This run uses the ASAP7 PDK with modified .lib files. The gates' delay, capacitance and power values were changed, so the results differ from those of the original ASAP7. The other PDK files (.lef, .gds, wire RC) are unchanged.

===== config.mk =====
export PLATFORM = asap7
export DESIGN_NAME = jacaranda_imem_loader
export DESIGN_NICKNAME = d
export VERILOG_FILES = /design/src/rtl/jacaranda_imem_loader.sv
export SDC_FILE = /design/constraint.sdc
export NUM_CORES = 1
export LEC_CHECK = 0
export BC_NLDM_LIB_FILES = /design/modified/asap7sc7p5t_AO_RVT_FF_nldm_211120.lib /design/modified/asap7sc7p5t_INVBUF_RVT_FF_nldm_220122.lib /design/modified/asap7sc7p5t_OA_RVT_FF_nldm_211120.lib /design/modified/asap7sc7p5t_SIMPLE_RVT_FF_nldm_211120.lib /design/modified/asap7sc7p5t_SEQ_RVT_FF_nldm_220123.lib
export BUFFER_PORTS_ARGS = -buffer_cell BUFx2_ASAP7_75t_R
export CAP_MARGIN = 20
export CORE_UTILIZATION = 56
export CORNER = BC
export CTS_CLUSTER_SIZE = 25
export DETAILED_ROUTE_END_ITERATION = 7
export HOLD_SLACK_MARGIN = 8.0
export PLACE_DENSITY_LB_ADDON = 0.08
export SYNTH_ARGS = -nofsm -noshare
export SYNTH_HDL_FRONTEND = slang
export SYNTH_SLANG_ARGS = --single-unit

===== constraint.sdc =====
# times in ps, capacitances in fF
create_clock -name wb_clk_i -period 381 [get_ports wb_clk_i]
set_input_delay 0 -clock wb_clk_i [delete_from_list [all_inputs] [get_ports wb_clk_i]]
set_output_delay 0 -clock wb_clk_i [all_outputs]
set_load 5 [all_outputs]

===== src/rtl/jacaranda_imem_loader.sv =====
// jacaranda_imem_loader: wishbone program loader into jacaranda-8 imem; JACARANDA_LOADER_CSUM_EN adds a checksum reg at 0x10
module jacaranda_imem_loader #(
   parameter int          ADDR_W     = 8,
   parameter int          FIFO_DEPTH = 4,
   parameter logic [31:0] BASE_ADDR  = 32'h3000_0000
) (
   input  logic              wb_clk_i,
   input  logic              wb_rst_i,
   input  logic              wbs_cyc_i,
   input  logic              wbs_stb_i,
   input  logic              wbs_we_i,
   input  logic [3:0]        wbs_sel_i,
   input  logic [31:0]       wbs_adr_i,
   input  logic [31:0]       wbs_dat_i,
   output logic              wbs_ack_o,
   output logic [31:0]       wbs_dat_o,
   output logic              imem_we_o,
   output logic [ADDR_W-1:0] imem_addr_o,
   output logic [7:0]        imem_data_o,
   output logic              cpu_rst_o,
   output logic              busy_o
);
   localparam int PW = $clog2(FIFO_DEPTH);
   typedef enum logic [1:0] {S_LOAD, S_FLUSH, S_RUN} state_t;
   state_t state_q, state_d;
   logic ack_q, ack_d, we_q, we_d, cpu_rst_q, cpu_rst_d, load_q, load_d;
   logic ovf_q, ovf_d, err_q, err_d;
   logic [31:0] dat_q, dat_d, rdata, status, csum_rd;
   logic [ADDR_W-1:0] ptr_q, ptr_d, iaddr_q, iaddr_d;
   logic [7:0] idata_q, idata_d, off;
   logic [PW-1:0] wp_q, wp_d, rp_q, rp_d;
   logic [PW:0] cnt_q, cnt_d;
   logic [ADDR_W+7:0] mem_q [FIFO_DEPTH];
   logic [ADDR_W+7:0] mem_d [FIFO_DEPTH];
   logic [15:0] csum_q, csum_d;
   logic req, wr, hit, empty, full, drain, wr_ctrl, wr_data, wr_addr, clr, in_load, push;
   logic unused;
   assign unused = ^{wbs_sel_i, wbs_dat_i, csum_q};
   assign wbs_ack_o   = ack_q;
   assign wbs_dat_o   = dat_q;
   assign imem_we_o   = we_q;
   assign imem_addr_o = iaddr_q;
   assign imem_data_o = idata_q;
   assign cpu_rst_o   = cpu_rst_q;
   assign busy_o      = ~empty;
   // bus decode, register side effects, FIFO bookkeeping and state transitions
   always_comb begin
      hit     = wbs_adr_i[31:8] == BASE_ADDR[31:8];
      req     = wbs_cyc_i & wbs_stb_i & hit & ~ack_q;
      wr      = req & wbs_we_i;
      off     = wbs_adr_i[7:0];
      empty   = cnt_q == '0;
      full    = cnt_q == (PW+1)'(FIFO_DEPTH);
      drain   = state_q != S_RUN & ~empty;
      in_load = state_q == S_LOAD;
      wr_ctrl = wr & off == 8'h00;
      wr_data = wr & off == 8'h04 & wbs_sel_i[0];
      wr_addr = wr & off == 8'h0C;
      clr     = wr_ctrl & wbs_dat_i[1];
      push    = wr_data & in_load & ~full;
`ifdef JACARANDA_LOADER_CSUM_EN
      csum_d  = clr ? 16'h0 : we_q ? csum_q + 16'(idata_q) : csum_q;
      csum_rd = {16'h0, csum_q};
`else
      csum_d  = 16'h0;
      csum_rd = '0;
`endif
      status  = {16'h0, 8'(ptr_q), 3'b0, err_q, ovf_q, load_q, empty, full};
      rdata   = off == 8'h00 ? {31'h0, load_q} :
                off == 8'h08 ? status :
                off == 8'h0C ? 32'(ptr_q) :
                off == 8'h10 ? csum_rd : '0;
      ack_d   = req;
      dat_d   = req & ~wbs_we_i ? rdata : '0;
      state_d = wr_ctrl ? (wbs_dat_i[0] ? S_LOAD : in_load ? S_FLUSH : state_q) :
                (state_q == S_FLUSH & empty) ? S_RUN : state_q;
      load_d  = wr_ctrl ? wbs_dat_i[0] : load_q;
      cpu_rst_d = state_d != S_RUN;
      ptr_d   = clr ? '0 : wr_addr ? wbs_dat_i[ADDR_W-1:0] :
                (wr_data & in_load) ? ptr_q + ADDR_W'(1) : ptr_q;
      ovf_d   = ~clr & (ovf_q | (wr_data & in_load & full));
      err_d   = ~clr & (err_q | (wr_data & ~in_load));
      mem_d   = mem_q;
      if (push) mem_d[wp_q] = {ptr_q, wbs_dat_i[7:0]};
      wp_d    = push ? wp_q + PW'(1) : wp_q;
      rp_d    = drain ? rp_q + PW'(1) : rp_q;
      cnt_d   = cnt_q + (PW+1)'(push) - (PW+1)'(drain);
      we_d    = drain;
      iaddr_d = drain ? mem_q[rp_q][ADDR_W+7:8] : iaddr_q;
      idata_d = drain ? mem_q[rp_q][7:0] : idata_q;
   end
   // all state and registered outputs
   always_ff @(posedge wb_clk_i) begin
      if (wb_rst_i) begin
         state_q   <= S_LOAD;
         ack_q     <= 1'b0;
         dat_q     <= '0;
         we_q      <= 1'b0;
         iaddr_q   <= '0;
         idata_q   <= '0;
         cpu_rst_q <= 1'b1;
         load_q    <= 1'b1;
         ovf_q     <= 1'b0;
         err_q     <= 1'b0;
         ptr_q     <= '0;
         wp_q      <= '0;
         rp_q      <= '0;
         cnt_q     <= '0;
         csum_q    <= '0;
      end else begin
         state_q   <= state_d;
         ack_q     <= ack_d;
         dat_q     <= dat_d;
         we_q      <= we_d;
         iaddr_q   <= iaddr_d;
         idata_q   <= idata_d;
         cpu_rst_q <= cpu_rst_d;
         load_q    <= load_d;
         ovf_q     <= ovf_d;
         err_q     <= err_d;
         ptr_q     <= ptr_d;
         wp_q      <= wp_d;
         rp_q      <= rp_d;
         cnt_q     <= cnt_d;
         mem_q     <= mem_d;
         csum_q    <= csum_d;
      end
   end
endmodule


===== asap7_excerpts/config.mk =====
# Excerpt of asap7/config.mk
# A value set with ?= is a default, which the design's own settings replace.
export DONT_USE_CELLS          = *x1p*_ASAP7* *xp*_ASAP7*
export DONT_USE_CELLS          += SDF* ICG*
export MIN_ROUTING_LAYER       ?= M2
export MIN_CLK_ROUTING_LAYER   ?= M4
export MAX_ROUTING_LAYER       ?= M7

===== asap7_excerpts/tech.lef =====
# Excerpt of asap7/lef/asap7_tech_1x_201209.lef
LAYER M2
  TYPE ROUTING ;
  DIRECTION HORIZONTAL ;
  WIDTH 0.018 ;
  PITCH 0.045 0.036 ;
END M2
LAYER M3
  TYPE ROUTING ;
  DIRECTION VERTICAL ;
  PITCH 0.036 ;
  WIDTH 0.018 ;
END M3
LAYER M4
  TYPE ROUTING ;
  DIRECTION HORIZONTAL ;
  PITCH 0.048 ;
  WIDTH 0.024 ;
END M4
LAYER M5
  TYPE ROUTING ;
  DIRECTION VERTICAL ;
  PITCH 0.048 ;
  WIDTH 0.024 ;
END M5
LAYER M6
  TYPE ROUTING ;
  DIRECTION HORIZONTAL ;
  PITCH 0.064 ;
  WIDTH 0.032 ;
END M6
LAYER M7
  TYPE ROUTING ;
  DIRECTION VERTICAL ;
  PITCH 0.064 ;
  WIDTH 0.032 ;
  TYPE ROUTING ;
  DIRECTION VERTICAL ;
END M7
# Excerpt of asap7/lef/asap7sc7p5t_28_R_1x_220121a.lef
SITE asap7sc7p5t
  CLASS CORE ;
  SIZE 0.054 BY 0.270 ;
END asap7sc7p5t

===== asap7_excerpts/setRC.tcl =====
# Excerpt of asap7/setRC.tcl
# kohm/um and fF/um, for estimates until the routed wires are extracted.
set_layer_rc -layer M2 -resistance 4.62311E-02 -capacitance 1.84542E-01
set_layer_rc -layer M3 -resistance 3.63251E-02 -capacitance 1.53955E-01
set_layer_rc -layer M4 -resistance 2.03083E-02 -capacitance 1.89434E-01
set_layer_rc -layer M5 -resistance 1.93005E-02 -capacitance 1.71593E-01
set_layer_rc -layer M6 -resistance 1.18619E-02 -capacitance 1.76146E-01
set_layer_rc -layer M7 -resistance 1.25311E-02 -capacitance 1.47030E-01
set_wire_rc -signal -resistance 3.23151E-02 -capacitance 1.73323E-01
set_wire_rc -clock -resistance 5.13971E-02 -capacitance 1.44549E-01

===== asap7_excerpts/modified/cells.lib =====
/* modified .lib (not the original values) */
/* Excerpt of the modified library that the flow read. Cells: for some kinds of gate, the type with
   the most total area after synthesis (run 1). Some cells of the worst setup path after layout (run
   1) are included. Some of that path's arcs have their delay table, with only the index points near
   the path's slews and loads. Where several tables fit an arc's edges, the slowest sets its delay;
   tables that set no delay on this path are left out. Further tables are examples, with their first
   few index points only. Units and nominal conditions, the same in each file, are given once.
   Everything else is left out. */
/* /design/modified/asap7sc7p5t_AO_RVT_FF_nldm_211120.lib (modified) */
library (asap7sc7p5t_AO_RVT_FF_nldm_211120) {
  delay_model : table_lookup;
  capacitive_load_unit (1,ff);
  leakage_power_unit : "1pW";
  time_unit : "1ps";
  voltage_unit : "1V";
  nom_voltage : 0.77;
  lu_table_template (delay_template_7x7_x1) {
    variable_1 : input_net_transition;
    variable_2 : total_output_net_capacitance;
  }
  cell (AO21x1_ASAP7_75t_R) {
    area : 0.08748;
    leakage_power () {
      value : 88.5763;
    }
    pin (Y) {
      direction : output;
      function : "(A1 * A2) + (B)";
      timing () {
        related_pin : "A1";
        timing_sense : positive_unate;
        timing_type : combinational;
        cell_rise (delay_template_7x7_x1) {
          index_1 ("5, 10");
          index_2 ("0.72, 1.44");
          values ( \
            "14.5205, 17.1992", \
            "15.5544, 18.2375" \
          );
        }
      }
    }
    pin (A1) {
      direction : input;
      capacitance : 0.607608;
    }
    pin (A2) {
      direction : input;
      capacitance : 0.62149;
    }
    pin (B) {
      direction : input;
      capacitance : 0.621774;
    }
  }
}
/* /design/modified/asap7sc7p5t_INVBUF_RVT_FF_nldm_220122.lib (modified) */
library (asap7sc7p5t_INVBUF_RVT_FF_nldm_211120) {
  lu_table_template (delay_template_7x7_x1) {
    variable_1 : input_net_transition;
    variable_2 : total_output_net_capacitance;
  }
  cell (BUFx2_ASAP7_75t_R) {
    area : 0.0729;
    leakage_power () {
      value : 52.1872;
    }
    pin (Y) {
      direction : output;
      function : "A";
      timing () {
        related_pin : "A";
        timing_sense : positive_unate;
        timing_type : combinational;
        cell_fall (delay_template_7x7_x1) {
          index_1 ("10, 20, 40, 80");
          index_2 ("1.44, 2.88, 5.76, 11.52, 23.04");
          values ( \
            "21.9482, 25.1778, 30.7057, 40.838, 60.5094", \
            "26.5116, 29.7539, 35.2857, 45.3564, 65.017", \
            "33.4531, 36.8844, 42.6048, 52.8078, 72.4935", \
            "43.1198, 46.8191, 52.6971, 63.1825, 82.816" \
          );
        }
      }
    }
    pin (A) {
      direction : input;
      capacitance : 0.657828;
    }
  }
  cell (INVx1_ASAP7_75t_R) {
    area : 0.04374;
    leakage_power () {
      value : 37.1825;
    }
    pin (Y) {
      direction : output;
      function : "!A";
      timing () {
        related_pin : "A";
        timing_sense : negative_unate;
        timing_type : combinational;
        cell_rise (delay_template_7x7_x1) {
          index_1 ("5, 10, 20");
          index_2 ("0.72, 1.44, 2.88");
          values ( \
            "4.22141, 5.82654, 8.96965", \
            "5.42272, 7.19338, 10.3223", \
            "7.1228, 9.47477, 13.1809" \
          );
        }
      }
    }
    pin (A) {
      direction : input;
      capacitance : 0.540136;
    }
  }
}
/* /design/modified/asap7sc7p5t_OA_RVT_FF_nldm_211120.lib (modified) */
library (asap7sc7p5t_OA_RVT_FF_nldm_211120) {
  lu_table_template (delay_template_7x7_x1) {
    variable_1 : input_net_transition;
    variable_2 : total_output_net_capacitance;
  }
  power_lut_template (power_template_7x7_x1) {
    variable_1 : input_transition_time;
    variable_2 : total_output_net_capacitance;
  }
  cell (OA21x2_ASAP7_75t_R) {
    area : 0.10206;
    leakage_power () {
      value : 63.9322;
    }
    pin (Y) {
      direction : output;
      function : "(A1 * B) + (A2 * B)";
      timing () {
        related_pin : "B";
        timing_sense : positive_unate;
        timing_type : combinational;
        when : "(A1 * !A2)";
        cell_rise (delay_template_7x7_x1) {
          index_1 ("10, 20, 40");
          index_2 ("1.44, 2.88");
          values ( \
            "17.9956, 20.6724", \
            "19.8782, 22.5512", \
            "22.7987, 25.5414" \
          );
        }
      }
      internal_power () {
        related_pin : "B";
        when : "(!A1 * A2)";
        rise_power (power_template_7x7_x1) {
          index_1 ("5, 10, 20");
          index_2 ("1.44, 2.88");
          values ( \
            "0.2211, 0.231332", \
            "0.215092, 0.224645", \
            "0.210249, 0.217085" \
          );
        }
      }
    }
    pin (A1) {
      direction : input;
      capacitance : 0.476135;
    }
    pin (A2) {
      direction : input;
      capacitance : 0.499337;
    }
    pin (B) {
      direction : input;
      capacitance : 0.489967;
    }
  }
}
/* /design/modified/asap7sc7p5t_SIMPLE_RVT_FF_nldm_211120.lib (modified) */
library (asap7sc7p5t_SIMPLE_RVT_FF_nldm_250407) {
  lu_table_template (delay_template_7x7) {
    variable_1 : input_net_transition;
    variable_2 : total_output_net_capacitance;
  }
  power_lut_template (power_template_7x7) {
    variable_1 : input_transition_time;
    variable_2 : total_output_net_capacitance;
  }
  cell (AND3x1_ASAP7_75t_R) {
    area : 0.08748;
    cell_leakage_power : 34.8204;
    leakage_power () {
      value : 34.8204;
    }
    pin (Y) {
      direction : output;
      function : "(A * B * C)";
      timing () {
        related_pin : "A";
        timing_sense : positive_unate;
        timing_type : combinational;
        cell_rise (delay_template_7x7) {
          index_1 ("5, 10");
          index_2 ("0.72, 1.44, 2.88");
          values ( \
            "15.0723, 17.522, 21.7049", \
            "16.2739, 18.7099, 22.8864" \
          );
        }
      }
    }
    pin (A) {
      direction : input;
      capacitance : 0.712121;
    }
    pin (B) {
      direction : input;
      capacitance : 0.667567;
    }
    pin (C) {
      direction : input;
      capacitance : 0.703505;
    }
  }
  cell (FAx1_ASAP7_75t_R) {
    area : 0.20412;
    cell_leakage_power : 143.976;
    leakage_power () {
      value : 143.976;
    }
    pin (CON) {
      direction : output;
      function : "(!A * !B) + (!A * !CI) + (!B * !CI)";
      timing () {
        related_pin : "A";
        timing_sense : negative_unate;
        timing_type : combinational;
        cell_rise (delay_template_7x7) {
          index_1 ("5, 10, 20");
          index_2 ("0.72, 1.44, 2.88");
          values ( \
            "19.9455, 25.3129, 35.9298", \
            "21.8686, 27.2541, 37.9025", \
            "25.3865, 30.7717, 41.447" \
          );
        }
      }
    }
    pin (SN) {
      direction : output;
      function : "(A * B * !CI) + (A * !B * CI) + (!A * B * CI) + (!A * !B * !CI)";
    }
    pin (A) {
      direction : input;
      capacitance : 2.28847;
    }
    pin (B) {
      direction : input;
      capacitance : 2.51102;
    }
    pin (CI) {
      direction : input;
      capacitance : 1.84944;
    }
  }
  cell (NAND2x1_ASAP7_75t_R) {
    area : 0.08748;
    cell_leakage_power : 70.8321;
    leakage_power () {
      value : 70.8321;
    }
    pin (Y) {
      direction : output;
      function : "(!A) + (!B)";
      timing () {
        related_pin : "B";
        timing_sense : negative_unate;
        timing_type : combinational;
        cell_fall (delay_template_7x7) {
          index_1 ("20, 40, 80");
          index_2 ("1.44, 2.88");
          values ( \
            "10.2574, 14.2385", \
            "12.6462, 17.9122", \
            "15.1505, 22.2135" \
          );
        }
      }
      internal_power () {
        related_pin : "B";
        rise_power (power_template_7x7) {
          index_1 ("5, 10");
          index_2 ("0.72, 1.44");
          values ( \
            "0.282301, 0.308647", \
            "0.257475, 0.280333" \
          );
        }
      }
    }
    pin (A) {
      direction : input;
      capacitance : 0.820025;
    }
    pin (B) {
      direction : input;
      capacitance : 0.821218;
    }
  }
  cell (NOR2x1_ASAP7_75t_R) {
    area : 0.08748;
    cell_leakage_power : 31.1936;
    leakage_power () {
      value : 31.1936;
    }
    pin (Y) {
      direction : output;
      function : "(!A * !B)";
      timing () {
        related_pin : "A";
        timing_sense : negative_unate;
        timing_type : combinational;
        cell_rise (delay_template_7x7) {
          index_1 ("5, 10");
          index_2 ("0.72, 1.44, 2.88");
          values ( \
            "7.55087, 9.65316, 13.765", \
            "8.90717, 11.0766, 15.2089" \
          );
        }
      }
    }
    pin (A) {
      direction : input;
      capacitance : 0.860658;
    }
    pin (B) {
      direction : input;
      capacitance : 0.87231;
    }
  }
  cell (OR4x1_ASAP7_75t_R) {
    area : 0.10206;
    cell_leakage_power : 54.6321;
    leakage_power () {
      value : 54.6321;
    }
    pin (Y) {
      direction : output;
      function : "(A) + (B) + (C) + (D)";
      timing () {
        related_pin : "D";
        timing_sense : positive_unate;
        timing_type : combinational;
        cell_fall (delay_template_7x7) {
          index_1 ("5, 10, 20");
          index_2 ("0.72, 1.44, 2.88");
          values ( \
            "26.2417, 29.2058, 34.054", \
            "27.0606, 30.0224, 34.8655", \
            "28.612, 31.582, 36.4248" \
          );
        }
      }
    }
    pin (A) {
      direction : input;
      capacitance : 0.643791;
    }
    pin (B) {
      direction : input;
      capacitance : 0.601372;
    }
    pin (C) {
      direction : input;
      capacitance : 0.600087;
    }
    pin (D) {
      direction : input;
      capacitance : 0.617834;
    }
  }
  cell (OR5x2_ASAP7_75t_R) {
    area : 0.13122;
    pin (Y) {
      direction : output;
      function : "(A) + (B) + (C) + (D) + (E)";
      timing () {
        related_pin : "E";
        timing_sense : positive_unate;
        timing_type : combinational;
        cell_fall (delay_template_7x7) {
          index_1 ("20, 40");
          index_2 ("11.52, 23.04");
          values ( \
            "61.4058, 77.4417", \
            "63.9297, 79.9773" \
          );
        }
      }
    }
    pin (A) {
      direction : input;
      capacitance : 0.555918;
    }
    pin (B) {
      direction : input;
      capacitance : 0.512092;
    }
    pin (C) {
      direction : input;
      capacitance : 0.510143;
    }
    pin (D) {
      direction : input;
      capacitance : 0.510021;
    }
    pin (E) {
      direction : input;
      capacitance : 0.551155;
    }
  }
  cell (TIELOx1_ASAP7_75t_R) {
    area : 0.04374;
    cell_leakage_power : 0.799376;
    leakage_power () {
      value : 0.799376;
    }
    pin (L) {
      direction : output;
      function : "0";
    }
  }
  cell (XNOR2x2_ASAP7_75t_R) {
    area : 0.16038;
    cell_leakage_power : 92.619;
    leakage_power () {
      value : 92.619;
    }
    pin (Y) {
      direction : output;
      function : "(A * B) + (!A * !B)";
      timing () {
        related_pin : "A";
        timing_sense : non_unate;
        timing_type : combinational;
        cell_rise (delay_template_7x7) {
          index_1 ("5, 10, 20");
          index_2 ("1.44, 2.88, 5.76");
          values ( \
            "22.1868, 24.6129, 28.9686", \
            "23.423, 25.8549, 30.2063", \
            "25.5868, 28.0156, 32.3782" \
          );
        }
      }
    }
    pin (A) {
      direction : input;
      capacitance : 1.20129;
    }
    pin (B) {
      direction : input;
      capacitance : 1.12592;
    }
  }
}
/* /design/modified/asap7sc7p5t_SEQ_RVT_FF_nldm_220123.lib (modified) */
library (asap7sc7p5t_SEQ_RVT_FF_nldm_220123) {
  lu_table_template (delay_template_7x7) {
    variable_1 : input_net_transition;
    variable_2 : total_output_net_capacitance;
  }
  power_lut_template (passive_power_template_7x1) {
    variable_1 : input_transition_time;
  }
  cell (DFFHQNx1_ASAP7_75t_R) {
    area : 0.2916;
    leakage_power () {
      value : 81.3769;
    }
    pin (QN) {
      direction : output;
      function : "IQN";
      timing () {
        related_pin : "CLK";
        timing_sense : non_unate;
        timing_type : rising_edge;
        cell_rise (delay_template_7x7) {
          index_1 ("10, 20, 40");
          index_2 ("2.88, 5.76, 11.52");
          values ( \
            "44.0722, 53.2093, 69.1807", \
            "46.6707, 55.7888, 71.7458", \
            "50.3807, 59.4977, 75.4545" \
          );
        }
      }
    }
    pin (CLK) {
      direction : input;
      capacitance : 0.600311;
      internal_power () {
        when : "(!D * !QN)";
        fall_power (passive_power_template_7x1) {
          index_1 ("5, 10, 20");
          values ( \
            "0.722639, 0.716806, 0.711614" \
          );
        }
      }
    }
    pin (D) {
      direction : input;
      capacitance : 0.714552;
    }
    ff (IQN,IQNN) {
      clocked_on : "CLK";
      next_state : "!D";
    }
  }
}

# results with the modified .lib
**Use of the excerpt's cells after synthesis (run 1)**

Cells by type:

| cell type | number | area of all instances (um^2) |
|---|---|---|
| DFFHQNx1 | 119 | 34.700 |
| OA21x2 | 103 | 10.512 |
| NAND2x1 | 100 | 8.748 |
| INVx1 | 95 | 4.155 |
| BUFx2 | 37 | 2.697 |
| AND3x1 | 21 | 1.837 |
| NOR2x1 | 19 | 1.662 |
| OR4x1 | 14 | 1.429 |
| AO21x1 | 16 | 1.400 |
| XNOR2x2 | 4 | 0.642 |
| OR5x2 | 4 | 0.525 |
| FAx1 | 1 | 0.204 |
| TIELOx1 | 1 | 0.044 |
| types not in the excerpt (21) | 121 | 13.326 |
| all cells | 655 | 81.881 |

**Slew, load and delay along the final worst setup path (run 1)**

With extracted wires. A load is pins plus wire; the timer also models wire resistance, so a delay can differ from the table's value at that load.

- Path kind: register to register
- Clock arrival at the launching flip-flop: 97.3 ps

Arc by arc:

| cell type | timing arc | transitions | wire delay to the input (ps) | input transition (ps) | fanout | load (fF) | cell delay (ps) |
|---|---|---|---|---|---|---|---|
| DFFHQNx1 | CLK->QN | rise->rise | 0.0 | 18.5 | 6 | 5.70 | 55.0 |
| NAND2x1 | B->Y | rise->fall | 0.4 | 42.7 | 2 | 1.46 | 12.9 |
| OR4x1 | D->Y | fall->fall | 0.1 | 17.1 | 1 | 0.77 | 28.3 |
| BUFx2 | A->Y | fall->fall | 0.1 | 10.4 | 4 | 3.39 | 26.1 |
| OR3x1 | C->Y | fall->fall | 0.3 | 17.8 | 7 | 5.01 | 35.0 |
| OR5x2 | E->Y | fall->fall | 0.5 | 31.7 | 17 | 13.30 | 62.9 |
| BUFx2 | A->Y | fall->fall | 5.2 | 52.4 | 16 | 17.63 | 65.1 |
| NAND2x1 | B->Y | fall->rise | 1.7 | 73.7 | 1 | 1.03 | 20.0 |
| OA21x2 | B->Y | rise->rise | 0.1 | 22.2 | 1 | 0.71 | 18.8 |
| BUFx2 | A->Y | rise->rise | 0.1 | 8.0 | 1 | 0.77 | 18.5 |

- Arrival: 448.3 ps
- Data required time: 468.1 ps
- Slack: 19.8 ps

# results with the modified .lib
==> metrics.txt, run 1 <==
CP max FO=17; Initial Util=57.24%; drt drc=0; Crit path largest cell delay=65 ps; R2R setup slack=20 ps; GRT overflow=0; Final period util=94.82%; I/O Pins=125; vias per cell=6.637; power share of the combinational group=28.2%; Max-Cap Viols=0; final setup violation count=0; worst r2r path cells=9; TritonCTS Buffers=17; sequential-to-total area share from yosys stat=42.38%; critical path endpoint category=flip-flop; library cells used by synthesis=34; CTS tree=done; area share of the largest cell type after synthesis=42.38%; DP Area=87.41 µm²; Worst-Skew Late Latency=97 ps; synthesis-to-finish area growth=28.08%; WP data required=468 ps; Yosys Warn Count=1; pin count of the biggest net entering global routing=43; synth top area cells=DFFHQNx1 42%, OA21x2 13%, NAND2x1 11%; worst path cell trace=NAND2x1 -> OR4x1 -> BUFx2 -> OR3x1 -> OR5x2 -> BUFx2 -> NAND2x1 -> OA21x2 -> BUFx2; clock power share=39.4%; clk_skew=5.584 ps; min-delay src=wbs_adr_i[4]; status=complete, no violations; cell taking the most area after synthesis=DFFHQNx1; gpl congestion=0.5231; die height=14.09 µm; clk buf depth=2; FMAX=2768 MHz; Worst Tran Pin Value=122.6 ps; Wirelength per Cell=1.920 µm; design area=104.9 µm²; # placed instances=793; final count of hold timing violations=0; CP max-delay cell=BUFx2; Post-DRT Antenna Nets=0; # rows=44; CTS Root Cell=BUFx4; core footprint=143.1 µm²; Hold Path Class=input pin to flip-flop; Worst Slack Setup Final=19.75 ps; Sink Count=119; DP HPWL=1.074 mm; crit path kind=flip-flop to flip-flop; Hold Path Stages=8; final non-filler cell total=967; max-slew violation count=0; Reg2Reg Launch Point=state_q[0]$_SDFF_PP0_; worst reg2reg endpoint=mem_q[36]$_DFFE_PP_; First-pass DRT Iterations=4; VDD IR-drop max=4.724 mV; fraction of layout cells with a size suffix above 1=48.58%; Die Wd=14.09 µm; Worst EP arrival=448 ps; Total Nets Final=940; most used cell, CP=BUFx2; register bit total from synthesis=119; Mean Syn Cell Area=0.1250 µm²; total wire length=1.857 mm; Via Count=6418; die area=198.6 µm²; total leakage power=0.04775 µW; Synth Cell Area=81.88 µm²; Sequential Power Share=32.4%; H-tree Lvls=4; Pwr Density=16860 nW/µm²; # Post-CTS Setup Buffers=0; Final min period=361.2 ps; Fillers=675; post_cts resized=0; final core utilization=73.31%; # diodes=0; Buffers on Ports=81; initial drt markers=89; global-route wire length before repair=2.941 mm; All-Layer GR Usage=11.76%; vias in the first global route=6275; Switching Share=29.97%; RSZ-0062 raised after global routing=false; Max-slew headroom=61.68%; cell count after synthesis=655; Setup TNS=0 ps; Startpoint Class=flip-flop; CP bufs+invs=3; Place WS=94.38 ps; Hold EP=ptr_q[3]$_SDFFE_PP0P_; Switch Pwr=529.8 µW; Clock transition at path regs=19 ps; CP top delay family=simple AND/OR/NAND/NOR gates; Int Power=1238 µW
cell usage in the layout (no fill, tap or decap), drive strengths merged, types with 10 or more instances in the layout:
master,n
NOR2,19
OA211,25
OR4,14
AO21,16
DFFHQN,119
OR2,10
NAND2,100
AND2,20
AND3,21
BUF,247
OR3,14
INV,100
TIELO,16
OA21,103
per-layer routing:
layer	share of wire (%)	global-route usage, %	routed length, µm
M5	3.9	4.372	73
M7	0	0	0
M2	35	22.56	649
M3	52	26.06	963
M4	9.2	3.946	171
M6	0	0	0
worst min-delay path, stage by stage:
cell    delay [ps]
BUFx2           14
OR4x1           15
NOR3x1          10
AND4x1          12
BUFx2           22
AND2x2          17
AO32x1          17
OA21x2          17
kinds of logic (layout without fill, tap and decap cells):
kind of cell	after synthesis	count (layout)	synth area share [%]
DFF	119	119	42.38
adders and majority gates	2	2	0.4095
AOI/OAI and AO/OA	171	171	22.54
buffers and inverters	143	352	9.758
and+or+nand+nor	215	215	24.07
other	1	16	0.05342
xor gates and xnor gates	4	4	0.7835
synth_stat cells:
library cell,count
BUFx6f,2
AOI21x1,5
OA21x2,103
TIELOx1,1
XNOR2x2,4
AO32x1,4
OR2x2,10
MAJx2,1
OR4x1,14
OAI21x1,3
OR3x1,14
AOI22x1,1
OAI22x1,5
FAx1,1
NAND2x1,100
DFFHQNx1,119
BUFx4f,2
AO22x1,3
AOI211x1,3
NAND3x1,2
OR5x1,1
AND5x1,2
NOR3x1,3
BUFx3,7
AND2x2,20
OA211x2,25
NOR2x1,19
AND4x1,5
INVx1,95
BUFx2,37
AND3x1,21
AO21x1,16
OR5x2,4
OA33x2,3
stage by stage:
stage | power (µW) | hold slack (ps)
floorplan | 986.2 | 5.774
finish | 1768 | 15.46
global route | 1810 | 12.11
detailed placement | 1068 | 30.94
global placement | 1066 | 30.12
CTS | 1773 | 9.647
power groups by stage:
| stage | logic, µW | registers, µW | clock network [µW] |
|---|---|---|---|
| floorplan | 411 | 576 | 0 |
| global placement | 473 | 592 | 0 |
| detailed placement | 475 | 593 | 0 |
| CTS | 499 | 573 | 700 |
| global route | 518 | 575 | 717 |
| finish | 499 | 573 | 696 |
state kept, by name, indices dropped and copies added, names as in the netlist:
register and count:
wp_q 2, err_q 1, wbs_ack_o 1, ovf_q 1, cnt_q 3, imem_addr_o 8
imem_data_o 8, mem_q 64, rp_q 2, imem_we_o 1, wbs_dat_o 16, load_q 1
state_q 2, ptr_q 8, cpu_rst_o 1
area by class of cell:
class	count	area (µm²)	area share, %
Sequential cell	119	34.70	33.09
Clock inverter	10	2.202	2.099
Multi-Input combinational cell	392	39.15	37.33
Tap cell	88	2.566	2.447
Timing Repair Buffer	225	16.49	15.72
Inverter	95	4.155	3.962
Tie cell	16	0.6998	0.6673
Clock buffer	22	4.913	4.685
how the worst max path moves through the flow:
stage                                from                  end  depth (start not counted)
floorplan            wbs_ack_o$_SDFF_PP0_  cnt_q[2]$_SDFF_PP0_                         11
global placement            wbs_adr_i[21]  mem_q[62]$_DFFE_PP_                          7
detailed placement          wbs_adr_i[26]  mem_q[60]$_DFFE_PP_                          7
CTS                 state_q[0]$_SDFF_PP0_  mem_q[36]$_DFFE_PP_                          9
global route        state_q[0]$_SDFF_PP0_  mem_q[36]$_DFFE_PP_                          9
finish              state_q[0]$_SDFF_PP0_  mem_q[36]$_DFFE_PP_                          9
repair_timing:
action / CTS / global route
hold buffers: 142 / 0
setup endpoints to repair: 0 / 0
hold endpoints to repair: 119 / 0
No activity file was read; power rests on OpenSTA's default activity.
==> inputs of run 2 (changes only) <==
- ABC_AREA: default -> 1
- CORE_UTILIZATION: 56 -> 57
# results with the modified .lib
==> run 2 against run 1 <==
Final cell count is 14% higher. Critical path depth is 5 higher. Worst setup slack better by 16 ps. Clock skew is 0.71 ps higher. Hold slack worse by 1.1 ps. Critical path type unchanged. Critical endpoint is now mem_q[54]$_DFFE_PP_.
==> metrics.txt, run 2 <==
library cells used by synthesis=30 (-12%); Int Power=1126 µW (-9.0%); Mean Syn Cell Area=0.1195 µm² (-4.4%); die height=14.84 µm (+5.3%); Async S/R FF share, synth=0% (unchanged); Power Total=1578 µW (-11%); worst path cell trace=NAND2x1 -> NOR2x1 -> NAND2x1 -> BUFx2 -> NOR2x1 -> BUFx2 -> NAND3x2 -> BUFx2 -> BUFx2 -> NOR3x2 -> NAND3x1 -> OAI21x1 -> OAI21x1 -> BUFx2; CP bufs+invs=5 (+2); initial drt markers=80 (-10%); worst r2r path cells=14 (+5); All-Layer GR Usage=11.47% (-0.29 points); sequential-to-total area share from yosys stat=36.95% (-5.4 points); max-slew violation count=0 (unchanged); most common library cells after synthesis=164 x INVx1, 119 x DFFHQNx1, 114 x OAI21x1; most used cell, CP=BUFx2; status=complete, no violations; # diodes=0 (unchanged); synth top area cells=DFFHQNx1 37%, OAI21x1 14%, NAND2x1 7.7%; clock power share=48.5% (+9.1 points); Total Nets Final=1071 (+14%); clk_skew=6.294 ps (+0.7102 ps); Post-DRT Antenna Nets=0 (unchanged); gpl congestion=0.5606 (+7.2%); worst reg2reg endpoint=mem_q[54]$_DFFE_PP_; Buffers on Ports=81 (unchanged); Worst Tran Pin Value=144.5 ps (+21.85 ps); crit path kind=flip-flop to flip-flop; Largest Register=mem_q; grt peak-use layer=M3; M4 usage=3.314% (-0.63 points); CP top delay family=simple AND/OR/NAND/NOR gates; TritonCTS Buffers=17 (unchanged); Hold Path Stages=8 (unchanged); core footprint=162.4 µm² (+14%); Final period util=90.50% (-4.3 points); Sequential Power Share=33.0% (+0.6 points); total wire length=2.002 mm (+7.8%); top-count cell post-synth=INVx1; Switch Pwr=451.8 µW (-15%); Sink Count=119 (unchanged); Reg2Reg Launch Point=wbs_ack_o$_SDFF_PP0_; register bit total from synthesis=119 (unchanged); CTS tree=done; power share of the combinational group=18.5% (-9.7 points); CP max FO=16 (-1); Pwr Density=13570 nW/µm² (-19%); GR Util M2=22.46% (-0.11 points); critical path endpoint category=flip-flop; clk buf depth=2 (unchanged); GRT overflow=0 (unchanged); H-tree Lvls=4 (unchanged); final core utilization=71.60% (-1.7 points); fraction of layout cells with a size suffix above 1=31.29% (-17 points); final non-filler cell total=1104 (+14%); Worst-Skew Late Latency=99 ps (+2 ps); die area=220.1 µm² (+11%); WP data required=469 ps (about the same); DP HPWL=1.259 mm (+17%); most common cell after layout, fill and taps aside=BUFx2; Hold EP=wbs_dat_o[3]$_SDFF_PP0_; CP max-delay cell=NAND3x1; Hold Path Class=input pin to flip-flop; Initial Util=57.82% (+0.59 points); Crit path largest cell delay=64 ps (about the same); VDD IR-drop max=4.571 mV (-3.3%); Die Wd=14.84 µm (+5.3%); I/O Pins=125 (unchanged); area share of the largest cell type after synthesis=36.95% (-5.4 points); grt M3 use=25.52% (-0.53 points); final count of hold timing violations=0 (unchanged); # rows=47 (+6.8%); Worst Slack Setup Final=36.19 ps (+16.44 ps); max reg flops=64 (unchanged); min-delay src=wbs_adr_i[2]; Max-Cap Viols=0 (unchanged); # placed instances=927 (+17%); RSZ-0062 raised after global routing=false; Clock transition at path regs=19 ps (about the same); Wirelength per Cell=1.813 µm (-5.6%); Place WS=93.25 ps (-1.131 ps); synthesis-to-finish area growth=23.82%; CTS Root Cell=BUFx4; vias per cell=6.349 (-4.3%); Startpoint Class=flip-flop; pin count of the biggest net entering global routing=33 (-23%); Final min period=344.8 ps (-16.44 ps); cell taking the most area after synthesis=DFFHQNx1; final setup violation count=0 (unchanged); # Post-CTS Setup Buffers=0 (unchanged); Max-slew headroom=54.85% (-6.8 points); most frequent cells in the layout=226 x BUFx2, 164 x INVx1, 119 x DFFHQNx1, 114 x OAI21x1, 83 x NAND2x1; FMAX=2900 MHz (+4.8%); global-route wire length before repair=3.254 mm (+11%); cell count after synthesis=786 (+20%); Fillers=837 (+24%); Via Count=7009 (+9.2%); drt drc=0 (unchanged); Switching Share=28.64% (-1.3 points); Yosys Warn Count=1 (unchanged); Worst EP arrival=433 ps (-16 ps); R2R setup slack=36 ps (+16 ps); vias in the first global route=6950 (+11%); ys flop type=DFFHQNx1; Setup TNS=0 ps (unchanged); First-pass DRT Iterations=4 (unchanged); Synth Cell Area=93.91 µm² (+15%); total leakage power=0.05107 µW (+7.0%); post_cts resized=0 (unchanged)
## run 2: changes by cell type after synthesis, sizes merged, moves of 12 or more
cell | previous run | this run
INV | 95 | 165
OA21 | 103 | 23
OR4 | 14 | 0
NAND2 | 100 | 87
AO21 | 16 | 54
OAI21 | 3 | 114
OR3 | 14 | 0
AND2 | 20 | 8
OA211 | 25 | 0
NOR2 | 19 | 81
## run 2: layer usage
layer  routed length, µm  part of all wire, %
M4                   170                  8.5
M3                  1083                   54
M7                     0                    0
M2                   678                   34
M6                     0                    0
M5                    69                  3.4
## run 2: power groups by stage
| stage | registers (µW) | logic, µW | clock network (µW) |
|---|---|---|---|
| global route | 523 | 304 | 784 |
| floorplan | 521 | 241 | 0 |
| global placement | 539 | 262 | 0 |
| detailed placement | 540 | 265 | 0 |
| CTS | 521 | 289 | 766 |
| finish | 521 | 292 | 765 |
## run 2: worst min-delay path, stage by stage
cell and delay (ps):
BUFx2 15, BUFx2 18, BUFx2 18, BUFx2 21, INVx1 7, AND3x1 12, AND3x1 14, AO22x1 21
## run 2: cells by family (layout without fill, tap and decap cells)
| kind of cell | Yosys count | count (layout) | share of synthesized area, % |
|---|---|---|---|
| and+or+nand+nor | 229 | 229 | 24.38 |
| other | 1 | 16 | 0.04658 |
| buffers and inverters | 217 | 426 | 12.70 |
| adders and majority gates | 1 | 1 | 0.2174 |
| AOI/OAI and AO/OA | 213 | 213 | 24.69 |
| xor gates and xnor gates | 6 | 6 | 1.025 |
| DFF | 119 | 119 | 36.95 |
## run 2: how the worst max path moves through the flow
stage,startpoint,depth (start not counted),slack [ps],end
floorplan,cnt_q[1]$_SDFF_PP0_,8,135,cnt_q[1]$_SDFF_PP0_
global placement,cnt_q[1]$_SDFF_PP0_,8,99,cnt_q[1]$_SDFF_PP0_
detailed placement,cnt_q[1]$_SDFF_PP0_,8,93,cnt_q[1]$_SDFF_PP0_
CTS,wbs_ack_o$_SDFF_PP0_,15,17,cnt_q[1]$_SDFF_PP0_
global route,wbs_ack_o$_SDFF_PP0_,14,24,cnt_q[1]$_SDFF_PP0_
finish,wbs_ack_o$_SDFF_PP0_,14,36,mem_q[54]$_DFFE_PP_
## run 2: through the flow
stage               hold slack (ps)  cell area, µm²
floorplan                     6.215           94.57
global placement              29.66           98.84
detailed placement            29.46           98.84
CTS                           9.555           116.3
global route                  12.93           116.3
finish                        14.33           116.3
## run 2: timing repair
item                                    in CTS  in global routing
endpoints found under the setup margin       0                  3
endpoints found under the hold margin      114                  0
hold buffers                               146                  0
## run 2: layout make-up
cell class	instances	area, µm²	share of cell area [%]
tap	94	2.741	2.357
tie	16	0.6998	0.6019
clock buffer	27	6.138	5.279
sequential	119	34.70	29.84
timing repair buffer	229	16.80	14.45
inverter	165	7.232	6.219
multi-input combinational	449	47.24	40.63
clock inverter	5	0.7290	0.6270
